### config.mk
export PLATFORM = ihp-sg13g2
export DESIGN_NAME = fetch_unit
export DESIGN_NICKNAME = d
export VERILOG_FILES = /design/src/rtl/fetch_unit.sv
export SDC_FILE = /design/constraint.sdc
export NUM_CORES = 1
export LEC_CHECK = 0
export ABC_AREA = 1
export BUFFER_PORTS_ARGS = -buffer_cell sg13g2_buf_2
export CELL_PAD_IN_SITES_DETAIL_PLACEMENT = 0
export CELL_PAD_IN_SITES_GLOBAL_PLACEMENT = 2
export CORE_MARGIN = 20
export CORE_UTILIZATION = 33
export CTS_CLUSTER_DIAMETER = 120
export DETAILED_ROUTE_END_ITERATION = 6
export PLACE_DENSITY_LB_ADDON = 0.1
export SYNTH_ARGS = -nofsm -noshare
export SYNTH_HDL_FRONTEND = slang
export SYNTH_SLANG_ARGS = --single-unit
### constraint.sdc
create_clock -name clk -period 3 [get_ports clk]
set_input_delay 0.75 -clock clk [delete_from_list [all_inputs] [get_ports clk]]
set_output_delay 0.75 -clock clk [all_outputs]
set_load 0.05 [all_outputs]
### src/rtl/fetch_unit.sv
// ---------------------------------------------------------------------------
// fetch_unit
//
// Instruction fetch and sequencing unit for the 9-bit single-cycle core.
// Owns the program counter, the page register and the IDLE/RUN/DONE
// execution state. It addresses a synchronous instruction ROM (data returns
// one cycle after the address) and hands each fetched instruction, with its
// init qualifier, to the decode/control block. The control block's branch
// and page decisions for the current instruction are folded into the next
// PC and page in the same cycle, so fetch runs at one instruction per cycle
// with no bubble on taken branches.
//
// Ports:
//   clk            in   1       sole clock, rising edge
//   reset          in   1       synchronous active-high reset
//   start          in   1       begin execution from PC_START (IDLE/DONE only)
//   imem_addr      out  PC_W    ROM read address (combinational next PC)
//   imem_rdata     in   9       ROM data, valid one cycle after imem_addr
//   instruction    out  9       instruction to control block (0 outside RUN)
//   ctrl_init      out  1       1 = no instruction to execute this cycle
//   branch         in   1       control block branch request
//   branch_taken   in   1       datapath branch condition
//   branch_target  in   PC_W    absolute branch destination
//   increment_page in   1       page +1 (saturating)
//   decrement_page in   1       page -1 (saturating)
//   pc             out  PC_W    current PC
//   page           out  PAGE_W  current page
//   done           out  1       program halted
//   retired        out  CNT_W   executed-instruction count (saturating)
// ---------------------------------------------------------------------------
module fetch_unit #(
    parameter int unsigned     PC_W       = 10,
    parameter int unsigned     PAGE_W     = 2,
    parameter logic [PC_W-1:0] PC_START   = '0,
    parameter logic [8:0]      HALT_INSTR = 9'h1FF,
    parameter int unsigned     CNT_W      = 16
) (
    input  logic              clk,
    input  logic              reset,
    input  logic              start,
    output logic [PC_W-1:0]   imem_addr,
    input  logic [8:0]        imem_rdata,
    output logic [8:0]        instruction,
    output logic              ctrl_init,
    input  logic              branch,
    input  logic              branch_taken,
    input  logic [PC_W-1:0]   branch_target,
    input  logic              increment_page,
    input  logic              decrement_page,
    output logic [PC_W-1:0]   pc,
    output logic [PAGE_W-1:0] page,
    output logic              done,
    output logic [CNT_W-1:0]  retired
);

    typedef enum logic [1:0] {
        ST_IDLE = 2'd0,
        ST_RUN  = 2'd1,
        ST_DONE = 2'd2
    } state_t;

    localparam logic [PAGE_W-1:0] PAGE_MAX = {PAGE_W{1'b1}};
    localparam logic [CNT_W-1:0]  CNT_MAX  = {CNT_W{1'b1}};

    state_t              state_r;
    state_t              state_next_s;

    logic [PC_W-1:0]     pc_r;
    logic [PC_W-1:0]     pc_next_s;
    logic [PC_W-1:0]     pc_seq_s;
    logic [PAGE_W-1:0]   page_r;
    logic [PAGE_W-1:0]   page_next_s;
    logic [CNT_W-1:0]    retired_r;
    logic [CNT_W-1:0]    retired_next_s;
    logic                done_r;
    logic                done_next_s;

    logic                in_run_s;
    logic                is_halt_s;
    logic                exec_s;
    logic                launch_s;
    logic                branch_go_s;

    logic [PC_W-1:0]     imem_addr_s;
    logic [8:0]          instruction_s;
    logic                ctrl_init_s;

    // Saturating page step: +1 / -1 only when exactly one command is active.
    function automatic logic [PAGE_W-1:0] page_step(
        input logic [PAGE_W-1:0] cur,
        input logic              inc,
        input logic              dec
    );
        logic [PAGE_W-1:0] res;
        res = cur;
        if (inc && !dec && (cur != PAGE_MAX)) begin
            res = cur + {{(PAGE_W-1){1'b0}}, 1'b1};
        end else if (dec && !inc && (cur != {PAGE_W{1'b0}})) begin
            res = cur - {{(PAGE_W-1){1'b0}}, 1'b1};
        end else begin
            res = cur;
        end
        return res;
    endfunction

    // Saturating retired-instruction count increment.
    function automatic logic [CNT_W-1:0] cnt_step(input logic [CNT_W-1:0] cur);
        logic [CNT_W-1:0] res;
        if (cur != CNT_MAX) begin
            res = cur + {{(CNT_W-1){1'b0}}, 1'b1};
        end else begin
            res = cur;
        end
        return res;
    endfunction

    // Execution qualifiers shared by the next-state, datapath and output logic.
    always_comb begin
        in_run_s    = (state_r == ST_RUN);
        // A halt word only counts while actually running; outside RUN the ROM
        // output is stale and must not be decoded.
        is_halt_s   = in_run_s && (imem_rdata == HALT_INSTR);
        exec_s      = in_run_s && !is_halt_s;
        launch_s    = start && ((state_r == ST_IDLE) || (state_r == ST_DONE));
        branch_go_s = exec_s && branch && branch_taken;
    end

    // State register.
    always_ff @(posedge clk) begin
        if (reset) begin
            state_r <= ST_IDLE;
        end else begin
            state_r <= state_next_s;
        end
    end

    // Next-state logic.
    always_comb begin
        state_next_s = state_r;
        case (state_r)
            ST_IDLE: begin
                if (start) begin
                    state_next_s = ST_RUN;
                end else begin
                    state_next_s = ST_IDLE;
                end
            end
            ST_RUN: begin
                if (is_halt_s) begin
                    state_next_s = ST_DONE;
                end else begin
                    state_next_s = ST_RUN;
                end
            end
            ST_DONE: begin
                if (start) begin
                    state_next_s = ST_RUN;
                end else begin
                    state_next_s = ST_DONE;
                end
            end
            default: begin
                state_next_s = ST_IDLE;
            end
        endcase
    end

    // Next PC / page / count / done. The halt cycle behaves like a held cycle:
    // no branch, no page change and no retirement.
    always_comb begin
        pc_seq_s       = pc_r + {{(PC_W-1){1'b0}}, 1'b1};
        pc_next_s      = pc_r;
        page_next_s    = page_r;
        retired_next_s = retired_r;
        done_next_s    = done_r;
        if (launch_s) begin
            pc_next_s      = PC_START;
            page_next_s    = {PAGE_W{1'b0}};
            retired_next_s = {CNT_W{1'b0}};
            done_next_s    = 1'b0;
        end else if (exec_s) begin
            if (branch_go_s) begin
                pc_next_s = branch_target;
            end else begin
                pc_next_s = pc_seq_s;
            end
            page_next_s    = page_step(page_r, increment_page, decrement_page);
            retired_next_s = cnt_step(retired_r);
            done_next_s    = done_r;
        end else if (is_halt_s) begin
            pc_next_s      = pc_r;
            page_next_s    = page_r;
            retired_next_s = retired_r;
            done_next_s    = 1'b1;
        end else begin
            pc_next_s      = pc_r;
            page_next_s    = page_r;
            retired_next_s = retired_r;
            done_next_s    = done_r;
        end
    end

    // Architectural registers.
    always_ff @(posedge clk) begin
        if (reset) begin
            pc_r      <= PC_START;
            page_r    <= {PAGE_W{1'b0}};
            retired_r <= {CNT_W{1'b0}};
            done_r    <= 1'b0;
        end else begin
            pc_r      <= pc_next_s;
            page_r    <= page_next_s;
            retired_r <= retired_next_s;
            done_r    <= done_next_s;
        end
    end

    // Output logic. The ROM is addressed with the next PC so its registered
    // data lines up with pc in the following cycle; outside RUN it is parked
    // on PC_START so a start from IDLE or DONE finds ROM[PC_START] ready.
    always_comb begin
        imem_addr_s   = PC_START;
        instruction_s = 9'd0;
        ctrl_init_s   = 1'b1;
        case (state_r)
            ST_RUN: begin
                imem_addr_s   = pc_next_s;
                instruction_s = imem_rdata;
                ctrl_init_s   = is_halt_s;
            end
            ST_IDLE, ST_DONE: begin
                imem_addr_s   = PC_START;
                instruction_s = 9'd0;
                ctrl_init_s   = 1'b1;
            end
            default: begin
                imem_addr_s   = PC_START;
                instruction_s = 9'd0;
                ctrl_init_s   = 1'b1;
            end
        endcase
    end

    assign imem_addr   = imem_addr_s;
    assign instruction = instruction_s;
    assign ctrl_init   = ctrl_init_s;
    assign pc          = pc_r;
    assign page        = page_r;
    assign done        = done_r;
    assign retired     = retired_r;

endmodule
# Yosys cells after proc, flatten, opt, wreduce, memory -nomap -nowiden
# Cells that the tools add are included.
# word_totals
ff_bits,31
output_inout_bits,49
wordCells,47
# classes
add_sub_neg,4
n_eq_ne,5
muxes,12
bitwise,1
n_reduce_logical,20
# ops
op,count
$mux W10,4
$add A16 B1 Y16 const B,1
$ne A16 B16 Y1 const B,1
$add A10 B1 Y10 const B,1
$eq A9 B9 Y1 const B,1
$logic_and A1 B1 Y1,9
$mux W9,1
$mux W2,4
$pmux W2 S3,1
$reduce_and A2 Y1,3
$reduce_bool A2 Y1,2
$logic_not A1 Y1,3
$add A2 B1 Y2 const B,1
$eq A2 B1 Y1 const B,1
$eq A2 B2 Y1 const B,1
$logic_not A2 Y1,1
$mux W1,2
$ne A2 B2 Y1 const B,1
$reduce_or A2 Y1,1
$sub A2 B1 Y2 const B,1
$logic_or A1 B1 Y1,1
$not A1 Y1,1

# Depth between registers and ports, before layout
# Gate-level depths: netlist of run 1.
# depth
depth_word,10
depth_mapped,12

# Worst setup path before layout of run 1
# Ideal clock, no wire load.
# synth_path
path_kind,input port to output port
startpoint,in imem_rdata[2]
endpoint,out imem_addr[1]
arrival_time_ps,2443
required_ps,2250
slack_ps,-193
stages,9
path_buffers,0
cell_sequence,nor2b_1 -> nand3_1 -> nand2_1 -> nor2_1 -> inv_1 -> nand3_1 -> a21oi_1 -> o21ai_1 -> nor2_1
# synth_via
elab_chain_cells,10
# synth_rtl
element,line_no,source
"start, declared",42,"input logic [8:0] imem_rdata,"
$eq A9 B9 Y1 *,122,is_halt_s = in_run_s && (imem_rdata == HALT_INSTR);
$logic_and A1 B1 Y1 *,122,
$logic_not A1 Y1 *,123,exec_s = in_run_s && !is_halt_s;
$logic_and A1 B1 Y1 *,123,
$logic_and A1 B1 Y1 (2 in a row),125,branch_go_s = exec_s && branch && branch_taken;
$mux W10,182,if (branch_go_s) begin
$mux W10 *,181,end else if (exec_s) begin
$mux W10 *,176,if (launch_s) begin
$mux W10 *,225,case (state_r)
"end, declared",41,"output logic [PC_W-1:0] imem_addr,"
# Every way passes the cells marked *; elsewhere a longest branch is shown, timed or not.

# Worst setup path after layout of run 1
# layout_path
startpoint,in imem_rdata[3]
endpoint,out imem_addr[4]
# Same word-level chain as after synthesis.

==> results of run 1 <==
## worst max path at each step
stage	from	to	slack, ns
after CTS	imem_rdata[7]	imem_addr[4]	0.15
after global placement	imem_rdata[3]	imem_addr[4]	0.20
after detailed placement	imem_rdata[3]	imem_addr[4]	0.15
after global routing	imem_rdata[3]	imem_addr[4]	0.03
final	imem_rdata[3]	imem_addr[4]	0.22
after floorplan	imem_rdata[2]	imem_addr[3]	0.02
## metrics by stage
| stage | hold WS (ns) | util [%] | setup slack, ns |
|---|---|---|---|
| final | 0.312 | 45.6 | 0.220 |
| after global routing | 0.343 | 45.6 | 0.0277 |
| after CTS | 0.317 | 45.5 | 0.150 |
| after detailed placement | 0.305 | 44.2 | 0.152 |
| after global placement | 0.301 | 44.2 | 0.201 |
| after floorplan | 0.295 | - | 0.0220 |
## cells in the final DEF, fill, tap and decap left out, types with 2 or more instances in the layout
master | netlist | final
a21o_1 | 4 | 4
a21oi_1 | 23 | 23
a22oi_1 | 4 | 4
and2_1 | 6 | 6
buf_1 | 4 | 11
buf_2 | 1 | 75
buf_4 | 2 | 9
dfrbpq_1 | 31 | 31
inv_1 | 35 | 36
inv_2 | 2 | 2
nand2_1 | 33 | 32
nand2_2 | 2 | 3
nand2b_1 | 7 | 7
nand3_1 | 20 | 20
nand3b_1 | 2 | 2
nand4_1 | 2 | 2
nor2_1 | 47 | 42
nor2_2 | 9 | 14
nor3_2 | 3 | 3
nor4_1 | 2 | 2
o21ai_1 | 14 | 14
tiehi | 1 | 31
xnor2_1 | 12 | 12
## state kept, by name, indices dropped and copies added (netlist names)
register / count
retired: 16
pc: 10
done: 1
state_r: 2
page: 2
## cell families (layout without fill, tap and decap cells)
kind of cell	count (synthesis)	after routing	share of synthesized area, %
simple gates	135	135	31.8
compound gates	46	46	12.4
buf+inv	45	134	8.13
flops	31	31	42.5
xor+xnor	12	12	4.88
other cells	1	31	0.203
## per-layer routing
metal	part of all wire (%)	vias to the layer above	track usage, %	wire length, um
Metal5	0	-	0	0
Metal1	-	1090	-	-
Metal2	50	861	12.8	4220
Metal3	49	16	9.88	4200
Metal4	0.95	0	0	81
## power by group through the flow
stage / Combinational [uW] / Clock [uW] / Sequential, uW
2_1_floorplan: 78.1 / 0 / 607
3_3_place_gp: 143 / 0 / 590
3_5_place_dp: 143 / 0 / 590
4_1_cts: 143 / 218 / 583
5_1_grt: 157 / 233 / 584
6_report: 142 / 210 / 583
## layout make-up
class | count | area (sq um)
Multi-Input combinational cell | 193 | 1780
Fill cell | 677 | 5550
Inverter | 38 | 223
Clock inverter | 1 | 5.44
Timing Repair Buffer | 86 | 760
Clock buffer | 9 | 131
Tie cell | 31 | 225
Sequential cell | 31 | 1520
## worst register-to-register path: cells and delay by family (launching register included)
kind / cells / stage delay (ns)
and+or+nand+nor: 10 / 1.82
buffers and inverters: 2 / 0.25
DFF: 1 / 0.24
## Yosys cell counts
| cell | number |
|---|---|
| nor2_1 | 47 |
| inv_1 | 35 |
| nand2_1 | 33 |
| dfrbpq_1 | 31 |
| a21oi_1 | 23 |
| nand3_1 | 20 |
| o21ai_1 | 14 |
| xnor2_1 | 12 |
| nor2_2 | 9 |
| nand2b_1 | 7 |
| and2_1 | 6 |
| a21o_1 | 4 |
| a22oi_1 | 4 |
| buf_1 | 4 |
| nor3_2 | 3 |
| buf_4 | 2 |
| inv_2 | 2 |
| nand2_2 | 2 |
| nand3b_1 | 2 |
| nand4_1 | 2 |
| nor2b_1 | 2 |
| nor4_1 | 2 |
| a221oi_1 | 1 |
| buf_2 | 1 |
| inv_8 | 1 |
| tiehi | 1 |
==> out/metrics.cfg, run 1 <==
[run_status]
status = finished, final reports clean

[place]
dp.cells = 379
io_buffers = 74
dp_hpwl_mm = 6.85
gp_congestion = 0.569
dpl-instance-area_sq_um = 4500

[timing]
drv_fanout = 0
fmax_mhz = 360
setup-tns-final_ns = 0
fin_crit_sh_pct = 92.7
max_slew.worst_pin.slew_ns = 0.310
worst_slew_margin_rel_pct = 87.6
setup_viol = 0
skew_ns = 0.00539
hold_viol_final = 0
rsz0062_at_grt = no
fin_crit_ns = 2.78
final_max_slew_viol_count = 0

[global_routing]
grt-ovfl-total = 0
grt_pass1_wl_mm = 13.0
grt_max_degree = 9
grt_usage_pct = 5.60
grt_pass1_vias = 2060
antenna_found_initial = 0

[power_and_ir_drop]
pwr-share-seq_pct = 62.4
netSwitchingPower_uw = 205
power_uw = 935
power.internal_uw = 730
max-vdd-ir-drop_uv = 1560
swShare_pct = 21.9
total_leakage_power_uw = 0.357
clkPwrFrac_pct = 22.4
powerDensity_nw_per_um2 = 201
p_comb_share_pct = 15.2

[cts]
clockBufferDepth = 2
cts_buffers = 9
ctsRootBufferMaster = buf_4
post-cts-setup-buffer-count = 0
cts_max_level = 3
cts_resized = 0
clkLatencyLatePin_ns = 0.22
cts_tree = built
clk_pin_slew_ns = 0.03
cts_sinks = 31
postCtsHoldBufs = 0

[synth]
yosysTopAreaCellShare_pct = 42.5
synth_cells = 270
syn_area_sq_um = 3570
synth_warnings = 1
yosys-top-cells-area = dfrbpq_1, nor2_1, nand2_1, a21oi_1, inv_1
yosysSeqAreaShare_pct = 42.5
syn_area_per_cell_sq_um = 13.2
synth-seq-cells = 31
ys_types = 26
yosysTopAreaCell = dfrbpq_1

[worst_setup_path]
worst_setup_path_end_kind = output pin
cpPeakStageDelay_ns = 0.17
cp_cell_sequence = buf_2, inv_1, nor4_1, nand3_1, nand2_2, inv_2, buf_1, a21oi_1, a21oi_1, nand2b_1, nor2_2, buf_2
cp.arrival_ns = 2.03
path_depth = 12
crit_family = simple AND/OR/NAND/NOR gates
crit_buf_inv = 5
r2r_end = retired[4]
critPathKind = in2out
startpoint_type = input pin
crit_fanout = 8
cp.required_ns = 2.25
reg2reg_from = retired[1]
reg2reg_setup_slack_ns = 0.56
reg2regPathDepth = 12
crit_slowest_cell = nand3_1

[hold_path]
min_from = done
holdPathStages = 2
hold_path_class = reg2reg
whs_endpoint = done

[floorplan]
die_w_um = 144
initial_utilization_pct = 35.0
row_count = 26
die_h_um = 144
ios = 75
nWellTaps = 0
coreArea_sq_um = 10200
die-area_sq_um = 20700

[routing]
vias_per_cell = 5.06
drt_wl_total_mm = 8.50
via_count = 1967
ant_nets = 0
drc_errors = 0
drt_iter0_drc = 90
firstDrtPassIters = 4
wl_per_cell_um = 21.9

[job]
cap_violations = 0

[final_layout]
layoutNonFillerInstCount = 389
n_antenna_cell = 0
final_area_sq_um = 4640
drive_gt1_share_pct = 27.8
areaGrowthSynthToFinish_pct = 30.0
fin_nets = 416

No activity file was read; power rests on OpenSTA's default activity.
==> run 2, diff against run 1 <==
RECOVER_POWER = 100   (was default)
==> run 2 against run 1 <==
Clock-buffer cell count unchanged. Combinational power about the same. Global-route usage unchanged. Routed wire length down 0.29%. Die area unchanged. Design area down 1.2%. Critical path depth down 1. Sequential power about the same. Critical endpoint is now imem_addr[7].
==> out/metrics.cfg, run 2 (same netlist as run 1, synthesis figures left out) <==
[cts]
cts_max_level = 3  ; unchanged
post-cts-setup-buffer-count = 0  ; unchanged
postCtsHoldBufs = 0  ; unchanged
clkLatencyLatePin_ns = 0.22  ; about the same
clk_pin_slew_ns = 0.03  ; about the same
cts_sinks = 31  ; unchanged
ctsRootBufferMaster = buf_4
cts_tree = built
clockBufferDepth = 2  ; unchanged
cts_buffers = 9  ; unchanged

[worst_setup_path]
reg2regPathDepth = 12  ; unchanged
critPathKind = in2out
crit_fanout = 7  ; -1
reg2reg_from = retired[1]
worst_setup_path_end_kind = output pin
cp.arrival_ns = 2.04  ; about the same
r2r_end = retired[4]
cp.required_ns = 2.25  ; about the same
startpoint_type = input pin
reg2reg_setup_slack_ns = 0.57  ; about the same

[final_layout]
largest_reg_flops = 16  ; unchanged
fin_nets = 416  ; unchanged
multi_input_area_sq_um = 1780  ; -0.20%
register_area_sq_um = 1520  ; unchanged
num-fill-cells = 683  ; +0.89%
drive_gt1_share_pct = 20.1  ; -7.7 points
layout_commonest_cell = buf_2
areaGrowthSynthToFinish_pct = 28.5
final_cell_mix = buf_2, nor2_1, buf_1, inv_1, nand2_1
n_antenna_cell = 0  ; unchanged
fin_util_pct = 45.0  ; -0.55 points

[global_routing]
grt_pass1_vias = 2060  ; unchanged
grt_pass1_wl_mm = 13.0  ; unchanged
grt-ovfl-total = 0  ; unchanged
grt_max_degree = 9  ; unchanged
antenna_found_initial = 0  ; unchanged
grt_usage_pct = 5.60  ; unchanged

[timing]
setup_viol = 0  ; unchanged
max_slew.worst_pin.slew_ns = 0.308  ; -0.00167 ns
fin_crit_sh_pct = 92.9  ; +0.19 points
worst_slew_margin_rel_pct = 87.7  ; about the same
fin_ws_ns = 0.214  ; -0.00575 ns
setup-tns-final_ns = 0  ; unchanged
fin_crit_ns = 2.79  ; +0.00575 ns
fmax_mhz = 359  ; -0.21%
rsz0062_at_grt = no
final_max_slew_viol_count = 0  ; unchanged
skew_ns = 0.00478  ; -0.000610 ns
drv_fanout = 0  ; unchanged
hold_viol_final = 0  ; unchanged

[power_and_ir_drop]
powerDensity_nw_per_um2 = 203  ; +0.81%
clkPwrFrac_pct = 22.5  ; about the same
power.internal_uw = 727  ; -0.36%
power_uw = 932  ; -0.41%
total_leakage_power_uw = 0.357  ; about the same
max-vdd-ir-drop_uv = 1530  ; -1.5%
pwr-share-seq_pct = 62.6  ; +0.2 points
swShare_pct = 21.9  ; -0.035 points
p_comb_share_pct = 14.9  ; -0.3 points
netSwitchingPower_uw = 204  ; -0.57%

[place]
dp_hpwl_mm = 6.85  ; unchanged
place_ws_ns = 0.152  ; unchanged
io_buffers = 74  ; unchanged
gp_congestion = 0.569  ; unchanged

[routing]
drt_wl_total_mm = 8.48  ; -0.29%
wl_per_cell_um = 21.8  ; -0.29%
firstDrtPassIters = 4  ; unchanged
drt_iter0_drc = 102  ; +13%
drc_errors = 0  ; unchanged
via_count = 1976  ; +0.46%
ant_nets = 0  ; unchanged
vias_per_cell = 5.08  ; +0.46%

[hold_path]
min_from = done
hold_path_class = reg2reg
whs_endpoint = done
holdPathStages = 2  ; unchanged

[floorplan]
row_count = 26  ; unchanged
die-area_sq_um = 20700  ; unchanged
die_h_um = 144  ; unchanged
ios = 75  ; unchanged
nWellTaps = 0  ; unchanged
coreArea_sq_um = 10200  ; unchanged
die_w_um = 144  ; unchanged
initial_utilization_pct = 35.0  ; unchanged

[run_status]
status = finished, final reports clean

[job]
cap_violations = 0  ; unchanged

[run 2: worst max-delay path by stage]
| stage | start | end | slack, ns | cells after the start |
|---|---|---|---|---|
| 5_1_grt | imem_rdata[3] | imem_addr[7] | 0.009 | 11 |
| 2_1_floorplan | imem_rdata[2] | imem_addr[3] | 0.02 | 7 |
| 3_5_place_dp | imem_rdata[3] | imem_addr[4] | 0.15 | 12 |
| 6_report | imem_rdata[3] | imem_addr[7] | 0.21 | 11 |
| 4_1_cts | imem_rdata[7] | imem_addr[4] | 0.15 | 12 |
| 3_3_place_gp | imem_rdata[3] | imem_addr[4] | 0.20 | 12 |
[run 2: cell type report]
type	instances	area share, %
clock inverters	1	0.119
repair buffers	86	15.4
multi-input cells	193	38.7
tie cells	31	4.91
inverters	38	4.87
clock buffers	9	2.85
flip-flops and latches	31	33.1
[run 2: metrics by stage]
| stage | hold slack, ns | cell area, sq um | instances |
|---|---|---|---|
| after global routing | 0.341 | 4590 | 389 |
| final | 0.312 | 4590 | 389 |
| after CTS | 0.317 | 4640 | 389 |
| after global placement | 0.301 | 4500 | 379 |
| after floorplan | 0.295 | 3810 | 300 |
| after detailed placement | 0.305 | 4500 | 379 |
[run 2: per-layer routing]
layer / track usage [%] / routed length (um) / up-vias
Metal4: 0 / 75 / 0
Metal5: 0 / 0 / -
Metal2: 12.8 / 4200 / 868
Metal1: - / - / 1092
Metal3: 9.88 / 4200 / 16
[run 2: what timing repair did]
action | in CTS | in global routing
hold endpoints to repair | 0 | 0
endpoints found under the setup margin | 0 | 6
resized for setup | 0 | 2
[run 2: critical path, stage by stage]
cell,delay [ns]
buf_2,0.05
inv_1,0.04
nor4_1,0.16
nand3_1,0.17
nand2_2,0.11
inv_2,0.07
nor2_1,0.26
nand2_1,0.10
o21ai_1,0.07
and2_1,0.11
buf_2,0.14
[run 2: power by group through the flow]
stage | sequential (uW) | clock (uW) | combinational [uW]
finish | 583 | 209 | 139
global route | 584 | 233 | 154
CTS | 583 | 218 | 143
detailed placement | 590 | 0 | 143
global placement | 590 | 0 | 143
floorplan | 607 | 0 | 78.1
==> run 3, diff against run 2 <==
CORE_UTILIZATION = 30   (was 33)
clock period = 2.9 ns   (was 3 ns; I/O delays follow)
==> run 3 against run 2 <==
Sequential power grew 3.4%. Worst setup slack got worse by 0.039 ns. Combinational power about the same. Critical endpoint is now imem_addr[2]. Highest routed layer unchanged.
==> out/metrics.cfg, run 3 (same netlist as run 1, synthesis figures left out) <==
[run_status]
status = finished, final reports clean

[place]
io_buffers = 74  ; unchanged
gp_congestion = 0.532  ; -6.5%
dp_hpwl_mm = 6.98  ; +1.9%
dpl-instance-area_sq_um = 4540  ; +0.85%
place_ws_ns = 0.134  ; -0.0187 ns
dp.cells = 383  ; +1.1%

[global_routing]
grt-ovfl-total = 0  ; unchanged
grt_usage_pct = 5.45  ; -0.16 points
top_usage_layer = Metal2
grt_pass1_wl_mm = 13.3  ; +2.2%
grt_max_degree = 9  ; unchanged
antenna_found_initial = 0  ; unchanged
grtUsagemetal2_pct = 13.7  ; +0.84 points
grt_pass1_vias = 2087  ; +1.3%
grtUsagemetal3_pct = 8.70  ; -1.2 points
grt_util_metal4_pct = 0  ; unchanged

[timing]
setup_viol = 0  ; unchanged
drv_fanout = 0  ; unchanged
hold_viol_final = 0  ; unchanged
fin_crit_ns = 2.72
fin_crit_sh_pct = 94.0
rsz0062_at_grt = no
fin_ws_ns = 0.175  ; -0.0387 ns
max_slew.worst_pin.slew_ns = 0.340  ; +0.0314 ns
setup-tns-final_ns = 0  ; unchanged
fmax_mhz = 367
skew_ns = 0.00665  ; +0.00187 ns
worst_slew_margin_rel_pct = 86.4  ; -1.3 points
final_max_slew_viol_count = 0  ; unchanged

[routing]
vias_per_cell = 4.96  ; -2.3%
via_count = 1950  ; -1.3%
firstDrtPassIters = 4  ; unchanged
drt_wl_total_mm = 8.50  ; +0.32%
drt_iter0_drc = 54  ; -47%
drc_errors = 0  ; unchanged
ant_nets = 0  ; unchanged
wl_per_cell_um = 21.6  ; -0.70%

[cts]
clkLatencyLatePin_ns = 0.22  ; about the same
cts_sinks = 31  ; unchanged
cts_tree = built
cts_resized = 0  ; unchanged
clockBufferDepth = 2  ; unchanged
cts_buffers = 9  ; unchanged
cts_max_level = 3  ; unchanged
ctsRootBufferMaster = buf_4
post-cts-setup-buffer-count = 0  ; unchanged
postCtsHoldBufs = 0  ; unchanged
clk_pin_slew_ns = 0.04  ; about the same

[worst_setup_path]
cp_cell_sequence = buf_2, inv_1, nor4_1, nand3_1, nand2_1, inv_2, nor2_1, buf_1, a22oi_1, nor2_2, buf_2
crit_buf_inv = 5  ; +1
critPathKind = in2out
cpPeakStageDelay_ns = 0.25  ; about the same
startpoint_type = input pin
crit_family = simple AND/OR/NAND/NOR gates
crit_fanout = 7  ; unchanged
reg2regPathDepth = 13  ; +1
cp.required_ns = 2.17  ; -0.08 ns
cp_common_cell = buf_2
worst_setup_path_end_kind = output pin
cp.arrival_ns = 2.00  ; -0.04 ns
path_depth = 11  ; unchanged
crit_slowest_cell = nor2_1

[floorplan]
initial_utilization_pct = 31.1  ; -3.9 points
coreArea_sq_um = 11500  ; +13%
ios = 75  ; unchanged
row_count = 28  ; +7.7%
nWellTaps = 0  ; unchanged
die-area_sq_um = 22200  ; +7.2%
die_h_um = 149  ; +3.5%
die_w_um = 149  ; +3.5%

[power_and_ir_drop]
total_leakage_power_uw = 0.428  ; +20%
max-vdd-ir-drop_uv = 2780  ; +81%
powerDensity_nw_per_um2 = 213  ; +4.7%

[final_layout]
n_antenna_cell = 0  ; unchanged
fin_nets = 420  ; +0.96%
final_cell_mix = buf_1, nor2_1, inv_1, nand2_1, buf_2
fin_util_pct = 39.6  ; -5.4 points
layoutNonFillerInstCount = 393  ; +1.0%
areaGrowthSynthToFinish_pct = 27.4
largest_reg_flops = 16  ; unchanged
layout_commonest_cell = buf_1
drive_gt1_share_pct = 14.0  ; -6.1 points
final_area_sq_um = 4550  ; -0.79%

[hold_path]
holdPathStages = 2  ; unchanged
hold_path_class = reg2reg

[job]
cap_violations = 0  ; unchanged

## run 3: cell count changes in the layout (fill, tap and decap cells not counted)
cell,change
buf_1,+18
buf_2,-14
nor2_1,+4
nor2_2,-4
nand2_1,+3
nand2_2,-3
nor3_1,+2
nor3_2,-2
## run 3: final timing paths
path	to	startpoint	slack, ns
worst min register to register	done	done	0.31
worst max-delay path	imem_addr[2]	imem_rdata[3]	0.18
worst min-delay path	done	done	0.31
worst max register to register	retired[8]	retired[1]	0.39
## run 3: final cells by class
class                           instances  area [sq um]
Clock inverter                          1          5.44
Inverter                               38           223
Tie cell                               31           225
Sequential cell                        31          1520
Clock buffer                            9           131
Timing Repair Buffer                   90           711
Multi-Input combinational cell        193          1740
Fill cell                             839          6930
## run 3: per-layer routing
layer | wire length [um] | part of all wire [%]
Metal2 | 4730 | 56
Metal3 | 3740 | 44
Metal4 | 37 | 0.44
Metal5 | 0 | 0
## run 3: per-stage QoR
stage | hold slack [ns] | total power [uW]
after floorplan | 0.295 | 709
after global placement | 0.301 | 760
after detailed placement | 0.303 | 760
after CTS | 0.316 | 988
after global routing | 0.342 | 1020
final | 0.315 | 968
## run 3: where the power goes
part	total (uW)	switching, uW	internal [uW]
Clock	224	109	114
Combinational	142	100	41.5
Sequential	603	8.23	594
## run 3: worst register-to-register path, stage delays in order, from the launching register on
cell,delay (ns)
dfrbpq_1,0.22
nand2_1,0.13
nor3_2,0.16
nand4_1,0.22
nor3_1,0.34
nand4_1,0.27
nor3_1,0.26
nand3_1,0.11
buf_1,0.15
nand2_1,0.22
inv_8,0.06
buf_1,0.13
nor2_1,0.07
nor2_1,0.05
